## src/rtl/if_buf_responder.sv

```systemverilog
`default_nettype none
// ============================================================================
// Module   : if_buf_responder
// Purpose  : Input-feature buffer on the responder side of the
//            fifo_ctrl / fifo_resp handshake. A load request fills DEPTH
//            words from SRAM and reports full. A drain request streams the
//            words to the PE array with valid/ready and then reports empty.
// Ports    : clk, rst            - clock, synchronous active-high reset
//            fifo_ctrl[1:0]      - [0] load request, [1] drain request
//            fifo_resp[1:0]      - [0] full, [1] drained (registered)
//            sram_base_addr      - first SRAM word of a load
//            sram_rd_en/addr     - SRAM read port (registered)
//            sram_rd_data        - SRAM data, one cycle after sram_rd_en
//            pe_wr_valid/ready   - handshake towards the PE array
//            pe_wr_data          - word presented to the PE array
//            count               - words currently held
// Options  : IF_BUF_REPLAY_EN    - DONE returns to FULL with contents kept,
//                                  so the same words can be drained again;
//                                  a load request in FULL starts a reload.
// Revision : 1.0 - initial release
// ============================================================================
module if_buf_responder #(
    parameter int DATA_W = 16,
    parameter int DEPTH  = 25,
    parameter int ADDR_W = 10
) (
    input  logic                           clk,
    input  logic                           rst,
    input  logic [1:0]                     fifo_ctrl,
    output logic [1:0]                     fifo_resp,
    input  logic [ADDR_W-1:0]              sram_base_addr,
    output logic                           sram_rd_en,
    output logic [ADDR_W-1:0]              sram_rd_addr,
    input  logic [DATA_W-1:0]              sram_rd_data,
    output logic                           pe_wr_valid,
    input  logic                           pe_wr_ready,
    output logic [DATA_W-1:0]              pe_wr_data,
    output logic [$clog2(DEPTH+1)-1:0]     count
);

    localparam int CNT_W = $clog2(DEPTH + 1);
    localparam int PTR_W = $clog2(DEPTH);
    localparam logic [CNT_W-1:0] CNT_FULL = CNT_W'(DEPTH);
    localparam logic [PTR_W-1:0] PTR_LAST = PTR_W'(DEPTH - 1);

    typedef enum logic [2:0] {
        S_IDLE  = 3'd0,
        S_FILL  = 3'd1,
        S_FULL  = 3'd2,
        S_DRAIN = 3'd3,
        S_DONE  = 3'd4
    } state_t;

    state_t              state_q,   state_d;
    logic [CNT_W-1:0]    cnt_q,     cnt_d;
    logic [CNT_W-1:0]    issue_q,   issue_d;    // SRAM reads issued this load
    logic [PTR_W-1:0]    wr_ptr_q,  wr_ptr_d;
    logic [PTR_W-1:0]    rd_ptr_q,  rd_ptr_d;
    logic                rd_en_q,   rd_en_d;
    logic [ADDR_W-1:0]   rd_addr_q, rd_addr_d;
    logic                rd_vld_q,  rd_vld_d;   // sram_rd_data carries a word
    logic [1:0]          resp_q,    resp_d;

    logic                w_start_load;
    logic                w_mem_we;
    logic                w_xfer;

    logic [DATA_W-1:0]   mem_q [DEPTH];

    assign fifo_resp    = resp_q;
    assign sram_rd_en   = rd_en_q;
    assign sram_rd_addr = rd_addr_q;
    assign count        = cnt_q;

    assign pe_wr_valid  = (state_q == S_DRAIN) && fifo_ctrl[1] && (cnt_q != '0);
    assign pe_wr_data   = (state_q == S_DRAIN) ? mem_q[rd_ptr_q] : '0;
    assign w_xfer       = pe_wr_valid && pe_wr_ready;

    always_comb begin
        state_d      = state_q;
        cnt_d        = cnt_q;
        issue_d      = issue_q;
        wr_ptr_d     = wr_ptr_q;
        rd_ptr_d     = rd_ptr_q;
        rd_en_d      = 1'b0;
        rd_addr_d    = '0;
        rd_vld_d     = 1'b0;
        w_start_load = 1'b0;
        w_mem_we     = 1'b0;

        case (state_q)
            S_IDLE: begin
                if (fifo_ctrl[0]) begin
                    w_start_load = 1'b1;
                end
            end

            S_FILL: begin
                if (!fifo_ctrl[0]) begin
                    // Abort: the word still in flight is dropped because
                    // rd_vld is cleared and IDLE never writes storage.
                    state_d = S_IDLE;
                    cnt_d   = '0;
                    issue_d = '0;
                end else begin
                    if (issue_q != CNT_FULL) begin
                        rd_en_d   = 1'b1;
                        rd_addr_d = rd_addr_q + ADDR_W'(1);
                        issue_d   = issue_q + CNT_W'(1);
                    end
                    rd_vld_d = rd_en_q;
                    if (rd_vld_q) begin
                        w_mem_we = 1'b1;
                        wr_ptr_d = (wr_ptr_q == PTR_LAST) ? '0 : wr_ptr_q + PTR_W'(1);
                        cnt_d    = cnt_q + CNT_W'(1);
                    end
                    if (cnt_q == CNT_FULL) begin
                        state_d = S_FULL;
                    end
                end
            end

            S_FULL: begin
`ifdef IF_BUF_REPLAY_EN
                if (fifo_ctrl[0]) begin
                    w_start_load = 1'b1;
                end else if (fifo_ctrl[1]) begin
                    state_d = S_DRAIN;
                end
`else
                if (fifo_ctrl[1]) begin
                    state_d = S_DRAIN;
                end
`endif
            end

            S_DRAIN: begin
                if (w_xfer) begin
                    rd_ptr_d = (rd_ptr_q == PTR_LAST) ? '0 : rd_ptr_q + PTR_W'(1);
                    cnt_d    = cnt_q - CNT_W'(1);
                    if (cnt_q == CNT_W'(1)) begin
                        state_d = S_DONE;
                    end
                end
            end

            S_DONE: begin
                if (!fifo_ctrl[1]) begin
`ifdef IF_BUF_REPLAY_EN
                    state_d  = S_FULL;
                    rd_ptr_d = '0;
                    cnt_d    = CNT_FULL;
`else
                    state_d  = S_IDLE;
`endif
                end
            end

            default: begin
                state_d = S_IDLE;
            end
        endcase

        if (w_start_load) begin
            state_d   = S_FILL;
            rd_en_d   = 1'b1;
            rd_addr_d = sram_base_addr;
            issue_d   = CNT_W'(1);
            wr_ptr_d  = '0;
            rd_ptr_d  = '0;
            cnt_d     = '0;
        end

        // Response levels follow the state being entered so they are
        // registered and change on the same edge as the state.
        case (state_d)
            S_FULL:  resp_d = 2'b01;
            S_DONE:  resp_d = 2'b10;
            default: resp_d = 2'b00;
        endcase
    end

    always_ff @(posedge clk) begin
        if (rst) begin
            state_q   <= S_IDLE;
            cnt_q     <= '0;
            issue_q   <= '0;
            wr_ptr_q  <= '0;
            rd_ptr_q  <= '0;
            rd_en_q   <= 1'b0;
            rd_addr_q <= '0;
            rd_vld_q  <= 1'b0;
            resp_q    <= 2'b00;
        end else begin
            state_q   <= state_d;
            cnt_q     <= cnt_d;
            issue_q   <= issue_d;
            wr_ptr_q  <= wr_ptr_d;
            rd_ptr_q  <= rd_ptr_d;
            rd_en_q   <= rd_en_d;
            rd_addr_q <= rd_addr_d;
            rd_vld_q  <= rd_vld_d;
            resp_q    <= resp_d;
        end
    end

    // Storage has no reset; its contents are only read after a full load.
    always_ff @(posedge clk) begin
        if (w_mem_we) begin
            mem_q[wr_ptr_q] <= sram_rd_data;
        end
    end

endmodule
`default_nettype wire

```

## config.mk

```make
export PLATFORM = asap7
export DESIGN_NAME = if_buf_responder
export DESIGN_NICKNAME = d
export VERILOG_FILES = /design/src/rtl/if_buf_responder.sv
export SDC_FILE = /design/constraint.sdc
export NUM_CORES = 1
export LEC_CHECK = 0
export BUFFER_PORTS_ARGS = -buffer_cell BUFx2_ASAP7_75t_R
export CAP_MARGIN = 20
export CORE_MARGIN = 1
export CORE_UTILIZATION = 55
export CORNER = TC
export CTS_CLUSTER_SIZE = 28
export DETAILED_ROUTE_END_ITERATION = 12
export PLACE_DENSITY = 0.85
export RECOVER_POWER = 50
export SYNTH_ARGS = -nofsm -noshare
export SYNTH_HDL_FRONTEND = slang
export SYNTH_SLANG_ARGS = --single-unit
```

## constraint.sdc

```tcl
# times in ps, capacitances in fF
create_clock -name clk -period 343 [get_ports clk]
set_input_delay 68.6 -clock clk [delete_from_list [all_inputs] [get_ports clk]]
set_output_delay 68.6 -clock clk [all_outputs]
set_load 2 [all_outputs]
```

[After elaboration in Yosys (flattened, before gate mapping)]
Memories as Yosys holds them, arrays and structs flattened. A register that Yosys moved wholly into a read port is not among the register bits.
Cells that the tools add are included.
Cells by class
  bitwise logic cells: 2
  eq/ne operators: 15
  add/sub/neg operators: 6
  reductions and logical operators: 14
  mux-type cells: 37
Operators with widths (count)
  5-bit two-way mux: 9
  10-bit two-way mux: 4
  3-bit two-way mux: 7
  5-bit by 1-bit adder with 5-bit output, second input constant: 4
  16-bit two-way mux: 1
  5-bit == test, second input constant: 3
  3-bit one-hot mux with 5 select lines: 1
  1-bit two-way mux: 13
  10-bit by 1-bit adder with 10-bit output, second input constant: 1
  5-bit one-hot mux with 2 select lines: 1
  3-bit by 2-bit == test with 1-bit output, second input constant: 3
  3-bit == test, second input constant: 2
  2-bit AND reduction: 3
  3-bit AND reduction: 2
  5-bit by 1-bit == test with 1-bit output, second input constant: 1
  5-bit != test, second input constant: 1
  5-bit nonzero test: 1
  5-bit by 1-bit subtractor with 5-bit output, second input constant: 1
  2-bit one-hot mux with 2 select lines: 1
  2-bit nonzero test: 2
  3-bit by 1-bit == test with 1-bit output, second input constant: 1
  1-bit logical AND: 3
  3-bit zero test: 1
  3-bit by 1-bit != test with 1-bit output, second input constant: 1
  other kinds (6): 7
Storage, ports and cells
  memories: 1
  logic and storage cells: 85
  output and inout bits: 35
  bits in registers: 37
  RAM bits: 400
  input port bits: 31
Memory list
  mem_q: depth 25, bits a word 16, rd ports 1, clocked after memory_dff 1, write ports 1, line 68  | logic [DATA_W-1:0] mem_q [DEPTH];

[Longest topological paths before layout]
Gate-level depths: netlist (run 1).
  depth in word-level cells: 9
  gate-level depth with buffers: 9
  depth with buffers taken out: 5

[Least setup slack after synthesis (run 1)]
No wires, ideal clock.
  path type: reg-to-output
  start point: register with a tool-made name
  end point: output pe_wr_data[10]
  data arrival time: 276.1 ps
  cell stages (with the launch flop): 8
  data required time: 274.4 ps
  slack: -1.7 ps
  path through: DFFHQNx1 INVx1 BUFx2 BUFx2 OA211x2 OA21x2 OR5x1 AND3x1
RTL lines
  to (decl): line 37  | output logic [DATA_W-1:0] pe_wr_data,

==> impl_metrics.yaml, run 1 <==
outcome:
  status: "complete, but fails checks"
  failed_checks: "setup timing"
critical_path:
  crit_chain: "BUFx12f -> BUFx12f -> NAND2x1 -> OA211x2 -> OA21x2 -> OR5x1 -> AND3x1 -> BUFx2"
  slowest_stage: "DFFHQNx3"
  path_class: "reg -> out"
  ff2ff_setup_slack_ps: -19
  cp-start-kind: "register"
  slowest_delay_ps: 79
  r2r_end: "mem_q[15][2]"
  timing.rr.start: "state_q[2]"
  cp_data_required_time_ps: 274
  worst_setup_path_end_kind: "output pin"
  cp_common_cell: "BUFx12f"
  reg2regPathDepth: 9
  critical_path_arrival_ps: 411
  path_max_fanout: 29
  cp-endpoint: "pe_wr_data[12]"
drt:
  routed_wl_um: 6210
  detail_route.iter0.violations: 584
  post_drt_wl_per_cell_um: 2.35
  vias: 20918
  drc_errors: 0
  first_pass_iters: 4
  vias_per_cell: 7.93
  ant_nets: 0
floorplanning:
  die_h_um: 25.7
  num_rows: 87
  die_x_um: 25.7
  die-area_um2: 663
  start_util_pct: 55.7
  core-area_um2: 557
  ios: 66
sta:
  fin_hold_ws_ps: 6.37
  fin_crit_ps: 480
  maxSlewViolCount: 0
  rsz0062_at_grt: "true"
  clock.fmax_mhz: 2080
  finalSetupViolations: 177
  finClkSkew_ps: 7.85
  post-route-period-util_pct: 140
  relSlewSlack_pct: 58.7
  worst_slew_pin_slew_ps: 132
  hold_viol: 0
  layout_setup_ws_ps: -137
clock_tree:
  htree_levels: 1
  cts_tree: "done"
  clock_path_buffers: 3
  numCtsBuffers: 24
  clk_latency_ps: 97
  path_clk_slew_ps: 17
  cts_root_buffer: "BUFx8"
  clock_sinks: 442
placement:
  dpl.cell_count: 2584
  routabilityCongestion: 0.592
  port_buffers: 65
  hpwl_um: 4250
  pre_cts_ws_ps: -23.6
cells_and_area:
  finalNetCount: 2478
  fill_cells: 2604
  seqCellArea_um2: 129
  final_cells: 2637
  drive_gt1_share_pct: 35.2
  diodes: 0
  fin_util_pct: 58.6
  multi_input_area_um2: 152
  areaGrowthSynthToFinish_pct: 5.24
global_route:
  grt_use_m4_pct: 1.88
  grt_max_degree: 53
  global_route.peak_usage_layer: "M2"
  grt_pass1_wl_um: 9640
  m3_usage_pct: 23.0
  overflow: 0
  gr-usage-all-layers_pct: 11.0
  grt_pass1_vias: 18850
  use_m2_pct: 26.4
synthesis:
  async_flop_share_pct: 0
  synthCells: 2451
  ys_dominant_reg_cell: "DFFHQNx1"
  syn-cell-area_um2: 310
  syn_area_per_cell_um2: 0.127
  synth_cell_type_count: 33
  yosys_warnings: 1
  yosysSeqAreaShare_pct: 41.6
  ys_ff_latch: 442
  syn_nets: 2482
pwr:
  ir_drop_mv: 3.95
  power_density_nw_per_um2: 9150
  p_seq_share_pct: 54.7
  power_leakage_nw: 323
  comb_power_share_pct: 8.2
  power.internal_mw: 2.28
  total_power_mw: 2.99
  switchingPower_mw: 0.705
  clkPwrFrac_pct: 37.1
  swShare_pct: 23.6
run:
  cap_violations: 0
worst_hold_path:
  hold_path.class: "in -> reg"
metrics by stage:
step / cell area, um2 / setup TNS [ps]
5_1_grt: 326 / -5396
3_5_place_dp: 315 / -324
4_1_cts: 327 / -2023
2_1_floorplan: 310 / 0
6_report: 326 / -3280
3_3_place_gp: 315 / -300
power groups by stage:
stage	Clock, mW	Sequential (mW)	Combinational [mW]
floorplan	0	1.68	0.221
global placement	0	1.68	0.237
CTS	1.11	1.64	0.244
detailed placement	0	1.68	0.241
finish	1.11	1.63	0.244
global route	1.15	1.64	0.256
registers in the layout, indices dropped and copies added (netlist names), named ones only:
| name | cells |
|---|---|
| wr_ptr_q | 5 |
| mem_q | 400 |
| state_q | 3 |
| fifo_resp | 2 |
| issue_q | 5 |
| sram_rd_en | 1 |
| count | 5 |
| sram_rd_addr | 10 |
| rd_vld_q | 1 |
| rd_ptr_q | 5 |
cells in the mapped netlist (27+ instances only):
cell type / n / area, um2
NAND2x1: 513 / 44.9
DFFHQNx1: 442 / 129
OA21x2: 387 / 39.5
INVx1: 237 / 10.4
OA211x2: 199 / 23.2
BUFx2: 146 / 10.6
NOR2x1: 121 / 10.6
AO21x1: 105 / 9.19
BUFx3: 60 / 5.25
OAI21x1: 40 / 4.67
OR3x1: 29 / 2.54
AND3x1: 27 / 2.36
critical path: cells and delay by family, from the launching register on:
family                 cells  cell delay, ps
and+or+nand+nor            3              86
DFF                        1              79
buffers and inverters      3              78
AOI/OAI and AO/OA          2              60
cell usage in the layout, fill, tap and decap left out, types with 8 or more instances in the layout:
master	count
OR5x1	24
NAND2x1	511
BUFx2	74
OAI21x1	40
AND3x1	27
INVx1	235
BUFx6f	35
BUFx12f	8
OA211x2	199
OA21x2	387
NOR2x1	121
OR4x1	26
BUFx16f	21
BUFx3	66
AND2x2	22
OR3x1	29
AND4x1	10
DFFHQNx1	439
AO21x1	105
AO32x1	12
kinds of logic after synthesis:
| family | count (synthesis) | share of synthesized area (%) |
|---|---|---|
| AND/OR/NAND/NOR | 792 | 23.3 |
| AO/OA/AOI/OAI | 750 | 25.5 |
| buffers and inverters | 459 | 9.23 |
| flip-flops | 442 | 41.6 |
| XOR/XNOR | 8 | 0.414 |
worst min path at each step:
stage | to | start | slack (ps) | depth (start not counted)
after floorplan | mem_q[9][10] | mem_q[9][10] | 52 | 1
after global placement | mem_q[5][12] | mem_q[5][12] | 53 | 1
after detailed placement | mem_q[9][1] | mem_q[9][1] | 54 | 1
after CTS | state_q[0] | rst | 1 | 3
after global routing | sram_rd_addr[7] | sram_base_addr[7] | 0.7 | 3
final | state_q[0] | rst | 6 | 3
final cells by class:
cell class                      count  area share (%)
Multi-Input combinational cell   1550            46.6
Timing Repair Buffer              191            6.08
Inverter                          238            3.21
Clock buffer                       32            2.73
Tap cell                          174            1.55
Sequential cell                   442            39.5
Clock inverter                     10           0.344
per-layer routing:
metal / wire [um] / up-vias / part of all wire (%)
M7: 0 / - / 0
M1: - / 8107 / -
M3: 3100 / 1272 / 50
M2: 2340 / 11430 / 38
M6: 0 / 0 / 0
M5: 104 / 0 / 1.7
M4: 663 / 109 / 11
timing repair:
item | CTS | global route
cloned | 0 | 1
endpoints found under the setup margin | 17 | 17
pin swaps | 2 | 7
endpoints found under the hold margin | 3 | 0
hold buffers | 2 | 0
setup buffers | 7 | 1
resized for setup | 20 | 12
(Power assumes the default switching activity.)
==> run 2, diff against run 1 <==
--- a/config.mk
+++ b/config.mk
@@ -5,6 +5,7 @@
 export SDC_FILE = /design/constraint.sdc
 export NUM_CORES = 1
 export LEC_CHECK = 0
+export ABC_AREA = 1
 export BUFFER_PORTS_ARGS = -buffer_cell BUFx2_ASAP7_75t_R
 export CAP_MARGIN = 20
 export CORE_MARGIN = 1
==> impl_metrics.yaml, run 2 <==
cells_and_area:
  diodes: 0
  layout_commonest_cell: "DFFHQNx1"
  fill_cells: 2378
  largest-register: "mem_q"
  final_cell_area_um2: 361
  finalNetCount: 2678
  largest_register_ff_count: 400
  areaGrowthSynthToFinish_pct: 13.9
  layout_common_cells: "DFFHQNx1 (439), AO21x1 (387), OA21x2 (313), INVx1 (231), NOR2x1 (222)"
  drive_gt1_share_pct: 37.2
  fin_util_pct: 63.4
outcome:
  failed_checks: "setup timing"
  status: "complete, but fails checks"
floorplanning:
  core-area_um2: 570
  ios: 66
  die-area_um2: 676
  start_util_pct: 55.6
  num_rows: 88
  die_x_um: 26.0
  die_h_um: 26.0
synthesis:
  syn_area_per_cell_um2: 0.125
  synth_most_common_cell: "DFFHQNx1"
  yosysTopAreaCellShare_pct: 40.7
  yosys.area.top_type: "DFFHQNx1"
  async_flop_share_pct: 0
  syn_nets: 2558
  synthTopCellsByCount: "DFFHQNx1 (442), AO21x1 (388), OA21x2 (313)"
  yosys_warnings: 1
  ys_ff_latch: 442
  yosysSeqAreaShare_pct: 40.7
  syn-cell-area_um2: 317
  ys_dominant_reg_cell: "DFFHQNx1"
  synthTopCellsByArea: "DFFHQNx1 (41%), AO21x1 (11%), OA21x2 (10%)"
  synth_cell_type_count: 33
  synthCells: 2527
worst_hold_path:
  hp-start: "sram_base_addr[0]"
  hold_path.class: "in -> reg"
  worstHoldPathCells: 3
  holdPathEnd: "sram_rd_addr[0]"
pwr:
  power.internal_mw: 2.26
  comb_power_share_pct: 3.3
  power_leakage_nw: 435
  p_seq_share_pct: 52.6
  power_density_nw_per_um2: 8060
  total_power_mw: 2.91
  ir_drop_mv: 5.10
  swShare_pct: 22.3
  switchingPower_mw: 0.648
  clkPwrFrac_pct: 44.1
drt:
  post_drt_wl_per_cell_um: 2.74
  vias_per_cell: 8.10
  vias: 23022
  routed_wl_um: 7800
  ant_nets: 0
  detail_route.iter0.violations: 515
  first_pass_iters: 4
  drc_errors: 0
global_route:
  grt_max_degree: 44
  global_route.peak_usage_layer: "M2"
  overflow: 0
  use_m2_pct: 27.4
  grt_pass1_wl_um: 10400
  grt_use_m4_pct: 2.52
  gr-usage-all-layers_pct: 11.8
  grt_pass1_vias: 20250
  m3_usage_pct: 25.3
clock_tree:
  path_clk_slew_ps: 19
  clock_sinks: 442
  cts_root_buffer: "BUFx8"
  numCtsBuffers: 25
  clock_path_buffers: 3
  clk_latency_ps: 98
  cts_tree: "done"
  htree_levels: 1
sta:
  fin_crit_ps: 468
  maxSlewViolCount: 0
  finalSetupViolations: 396
  clock.fmax_mhz: 2140
  hold_viol: 0
  layout_setup_ws_ps: -125
  rsz0062_at_grt: "true"
  finClkSkew_ps: 8.37
  worst_slew_pin_slew_ps: 147
  post-route-period-util_pct: 136
  relSlewSlack_pct: 54.0
critical_path:
  path_max_fanout: 29
  path_class: "reg -> out"
  cp_data_required_time_ps: 274
  critical_path_arrival_ps: 399
  ff2ff_setup_slack_ps: -44
  cp-start-kind: "register"
  r2r_end: "mem_q[11][6]"
  timing.rr.start: "state_q[0]"
  reg2regPathDepth: 11
  worst_setup_path_end_kind: "output pin"
placement:
  port_buffers: 65
  routabilityCongestion: 0.571
  hpwl_um: 4540
  placed_area_um2: 325
run:
  cap_violations: 0
[run 2: cells by family (layout without fill, tap and decap cells)]
group           count (synthesis)  count (layout)  share of synthesized area [%]
compound gates                939             939                           29.9
simple gates                  704             705                           20.1
flops                         442             442                           40.7
buf+inv                       437             575                           9.16
xor+xnor                        5               5                          0.253
[run 2: worst max path at each step]
| stage | from | endpoint | slack (ps) | cells after the start |
|---|---|---|---|---|
| floorplan | register | pe_wr_data[0] | 6 | 9 |
| global placement | register | pe_wr_data[11] | -18 | 9 |
| detailed placement | register | pe_wr_data[11] | -18 | 9 |
| CTS | register | pe_wr_data[7] | -114 | 8 |
| global route | register | pe_wr_data[3] | -133 | 9 |
| finish | register | pe_wr_data[12] | -125 | 9 |
[run 2: timing repair]
item | 4_1_cts | 5_1_grt
endpoints found under the hold margin | 9 | 0
hold buffers | 9 | 0
pin swaps | 3 | 10
cloned | 5 | 50
endpoints found under the setup margin | 17 | 347
setup buffers | 7 | 16
gates resized for setup | 58 | 256
[run 2: power by group through the flow]
stage | Combinational, mW | Clock, mW | Sequential (mW)
2_1_floorplan | 0.0690 | 0 | 1.59
3_3_place_gp | 0.0863 | 0 | 1.59
3_5_place_dp | 0.0872 | 0 | 1.59
4_1_cts | 0.0903 | 1.27 | 1.54
5_1_grt | 0.0999 | 1.32 | 1.53
6_report | 0.0968 | 1.28 | 1.53
[run 2: layout make-up]
cell class                 instances  area, um2  area share, %
tap                              176       5.13           1.42
sequential                       442        129           35.7
clock buffer                      37       11.0           3.05
multi-input combinational       1649        170           47.2
inverter                         236       10.5           2.90
timing repair buffer             293       33.6           9.32
clock inverter                     9       1.49          0.412
[run 2: routing by layer]
| layer | routed length (um) | up-vias |
|---|---|---|
| M5 | 223 | 6 |
| M3 | 3980 | 1840 |
| M4 | 1140 | 192 |
| M1 | - | 8476 |
| M6 | 3 | 2 |
| M2 | 2450 | 12506 |
| M7 | 1 | - |
[run 2: critical path: stages, from the launching register on]
cell and delay (ps):
DFFHQNx3 90, BUFx6f 34, BUFx12f 28, NOR2x1 19, OAI22x1 15, NAND2x1 12, AND3x1 29, OAI21x1 15
AOI21x1 18, BUFx2 24
[run 2: through the flow]
stage	setup WS, ps	hold slack (ps)	std cells	setup TNS [ps]
floorplan	6.32	61.1	2527	0
global placement	-18.2	60.8	2711	-154
finish	-125	8.34	2842	-11014
CTS	-114	4.68	2778	-1803
global route	-133	3.45	2842	-13555
detailed placement	-17.8	61.1	2711	-174
==> run 3, diff against run 2 <==
--- a/config.mk
+++ b/config.mk
@@ -5,14 +5,14 @@
 export SDC_FILE = /design/constraint.sdc
 export NUM_CORES = 1
 export LEC_CHECK = 0
-export ABC_AREA = 1
 export BUFFER_PORTS_ARGS = -buffer_cell BUFx2_ASAP7_75t_R
-export CAP_MARGIN = 20
+export CAP_MARGIN = 5
 export CORE_MARGIN = 1
 export CORE_UTILIZATION = 55
 export CORNER = TC
 export CTS_CLUSTER_SIZE = 28
 export DETAILED_ROUTE_END_ITERATION = 12
+export GPL_TIMING_DRIVEN = 0
 export PLACE_DENSITY = 0.85
 export RECOVER_POWER = 50
 export SYNTH_ARGS = -nofsm -noshare
==> impl_metrics.yaml, run 3 (synthesized netlist as in run 1, its figures left out) <==
worst_hold_path:
  hold_path.class: "in -> reg"
drt:
  post_drt_wl_per_cell_um: 2.86
  detail_route.iter0.violations: 568
  first_pass_iters: 4
  vias: 22841
  ant_nets: 0
  routed_wl_um: 7840
  vias_per_cell: 8.33
  drc_errors: 0
clock_tree:
  htree_levels: 1
  clk_latency_ps: 100
  path_clk_slew_ps: 18
  numCtsBuffers: 24
  clock_path_buffers: 3
  cts_tree: "done"
  clock_sinks: 442
  cts_root_buffer: "BUFx8"
global_route:
  grt_max_degree: 27
  gr-usage-all-layers_pct: 13.7
  grt_pass1_wl_um: 11400
  grt_pass1_vias: 20050
  overflow: 0
sta:
  clock.fmax_mhz: 2040
  setup_tns_ps: -4471
  relSlewSlack_pct: 71.5
  layout_setup_ws_ps: -147
  hold_viol: 0
  finalSetupViolations: 284
  worst_slew_pin_slew_ps: 91.3
  fin_crit_ps: 490
  finClkSkew_ps: 12.7
  maxSlewViolCount: 0
  rsz0062_at_grt: "true"
  post-route-period-util_pct: 143
pwr:
  ir_drop_mv: 4.26
  power_density_nw_per_um2: 8930
  power_leakage_nw: 338
cells_and_area:
  areaGrowthSynthToFinish_pct: 8.18
  finalNetCount: 2582
  largest-register: "mem_q"
  fin_util_pct: 60.2
  diodes: 0
  drive_gt1_share_pct: 38.1
  layout_common_cells: "NAND2x1 (507), DFFHQNx1 (440), OA21x2 (387), INVx1 (235), OA211x2 (199)"
  largest_register_ff_count: 400
  final_cell_area_um2: 335
  layout_commonest_cell: "NAND2x1"
  final_cells: 2741
placement:
  hpwl_um: 5620
  placed_area_um2: 319
  port_buffers: 48
  routabilityCongestion: 0.668
  dpl.cell_count: 2673
critical_path:
  cp-start-kind: "register"
  crit_chain: "BUFx6f -> BUFx12f -> BUFx12f -> NAND2x1 -> OA211x2 -> OA21x2 -> OR5x1 -> AND3x1 -> BUFx3"
  cp_common_cell: "BUFx12f"
  slowest_delay_ps: 62
  cp_data_required_time_ps: 274
  path_max_fanout: 8
  slowest_stage: "DFFHQNx1"
  path_class: "reg -> out"
  path_buf_inv: 4
  critical_path_arrival_ps: 421
  worst_setup_path_end_kind: "output pin"
  critPathTopFamily: "buffers and inverters"
run:
  cap_violations: 0
floorplanning:
  core-area_um2: 557
  die-area_um2: 663
  die_x_um: 25.7
  ios: 66
  num_rows: 87
  start_util_pct: 55.7
  die_h_um: 25.7
outcome:
  failed_checks: "setup timing"
  status: "complete, but fails checks"
[run 3: changes by cell type in the layout (fill, tap and decap cells not counted), sizes merged, moves of 57 or more]
cell   previous run  this run
AO21            438       105
NAND2           291       513
AOI21            60         3
OA211             2       199
OA21            313       387
NOR2            301       121
[run 3: layout make-up]
| class | count | area, um2 |
|---|---|---|
| Tap cell | 174 | 5.07 |
| Buffer | 217 | 21.2 |
| Timing Repair Buffer | 78 | 7.14 |
| Inverter | 238 | 10.5 |
| Clock buffer | 33 | 8.54 |
| Clock inverter | 9 | 1.39 |
| Fill cell | 2631 | 221 |
| Multi-Input combinational cell | 1550 | 153 |
| Sequential cell | 442 | 129 |
[run 3: routing by layer]
| layer | vias to the layer above | global-route usage [%] | part of all wire [%] | wire length [um] |
|---|---|---|---|---|
| M1 | 8312 | - | - | - |
| M2 | 12461 | 30.4 | 32 | 2520 |
| M3 | 1860 | 29.5 | 50 | 3940 |
| M4 | 208 | 3.45 | 14 | 1120 |
| M5 | 0 | 2.79 | 3.3 | 255 |
| M6 | 0 | 0 | 0 | 0 |
| M7 | - | 0 | 0 | 0 |
[run 3: what timing repair did]
| item | 4_1_cts | 5_1_grt |
|---|---|---|
| setup buffers | 11 | 4 |
| cloned | 10 | 3 |
| endpoints found under the setup margin | 17 | 96 |
| hold buffers | 2 | 0 |
| gates resized for setup | 134 | 39 |
| hold endpoints to repair | 3 | 0 |
| pin swaps | 23 | 16 |
[run 3: worst reg2reg max path, stage by stage, from the launching register on]
cell	delay (ps)
DFFHQNx1	59
BUFx2	30
NAND2x1	16
OR5x1	47
BUFx2	38
BUFx3	49
NOR3x2	43
BUFx3	42
NAND2x1	18
OAI21x1	10
[run 3: worst paths after layout]
kind | cells past startpoint | slack [ps] | end | from
hold / removal | 3 | 5 | state_q[0] | rst
setup reg to reg | 9 | -27 | mem_q[5][15] | state_q[2]
setup / recovery | 9 | -147 | pe_wr_data[9] | register
hold reg to reg | 1 | 53 | mem_q[9][6] | mem_q[9][6]
[run 3: power breakdown]
part,switching (mW),internal [mW]
Clock,0.551,0.539
Combinational,0.122,0.148
Sequential,0.0604,1.57
Total,0.733,2.26
[run 3: metrics by stage]
stage	hold WS, ps	total power, mW	setup slack, ps
2_1_floorplan	52.2	1.90	6.22
3_3_place_gp	53.2	1.94	-84.3
3_5_place_dp	53.8	1.95	-84.1
4_1_cts	0.158	2.99	-146
5_1_grt	1.44	3.04	-157
6_report	5.30	2.99	-147
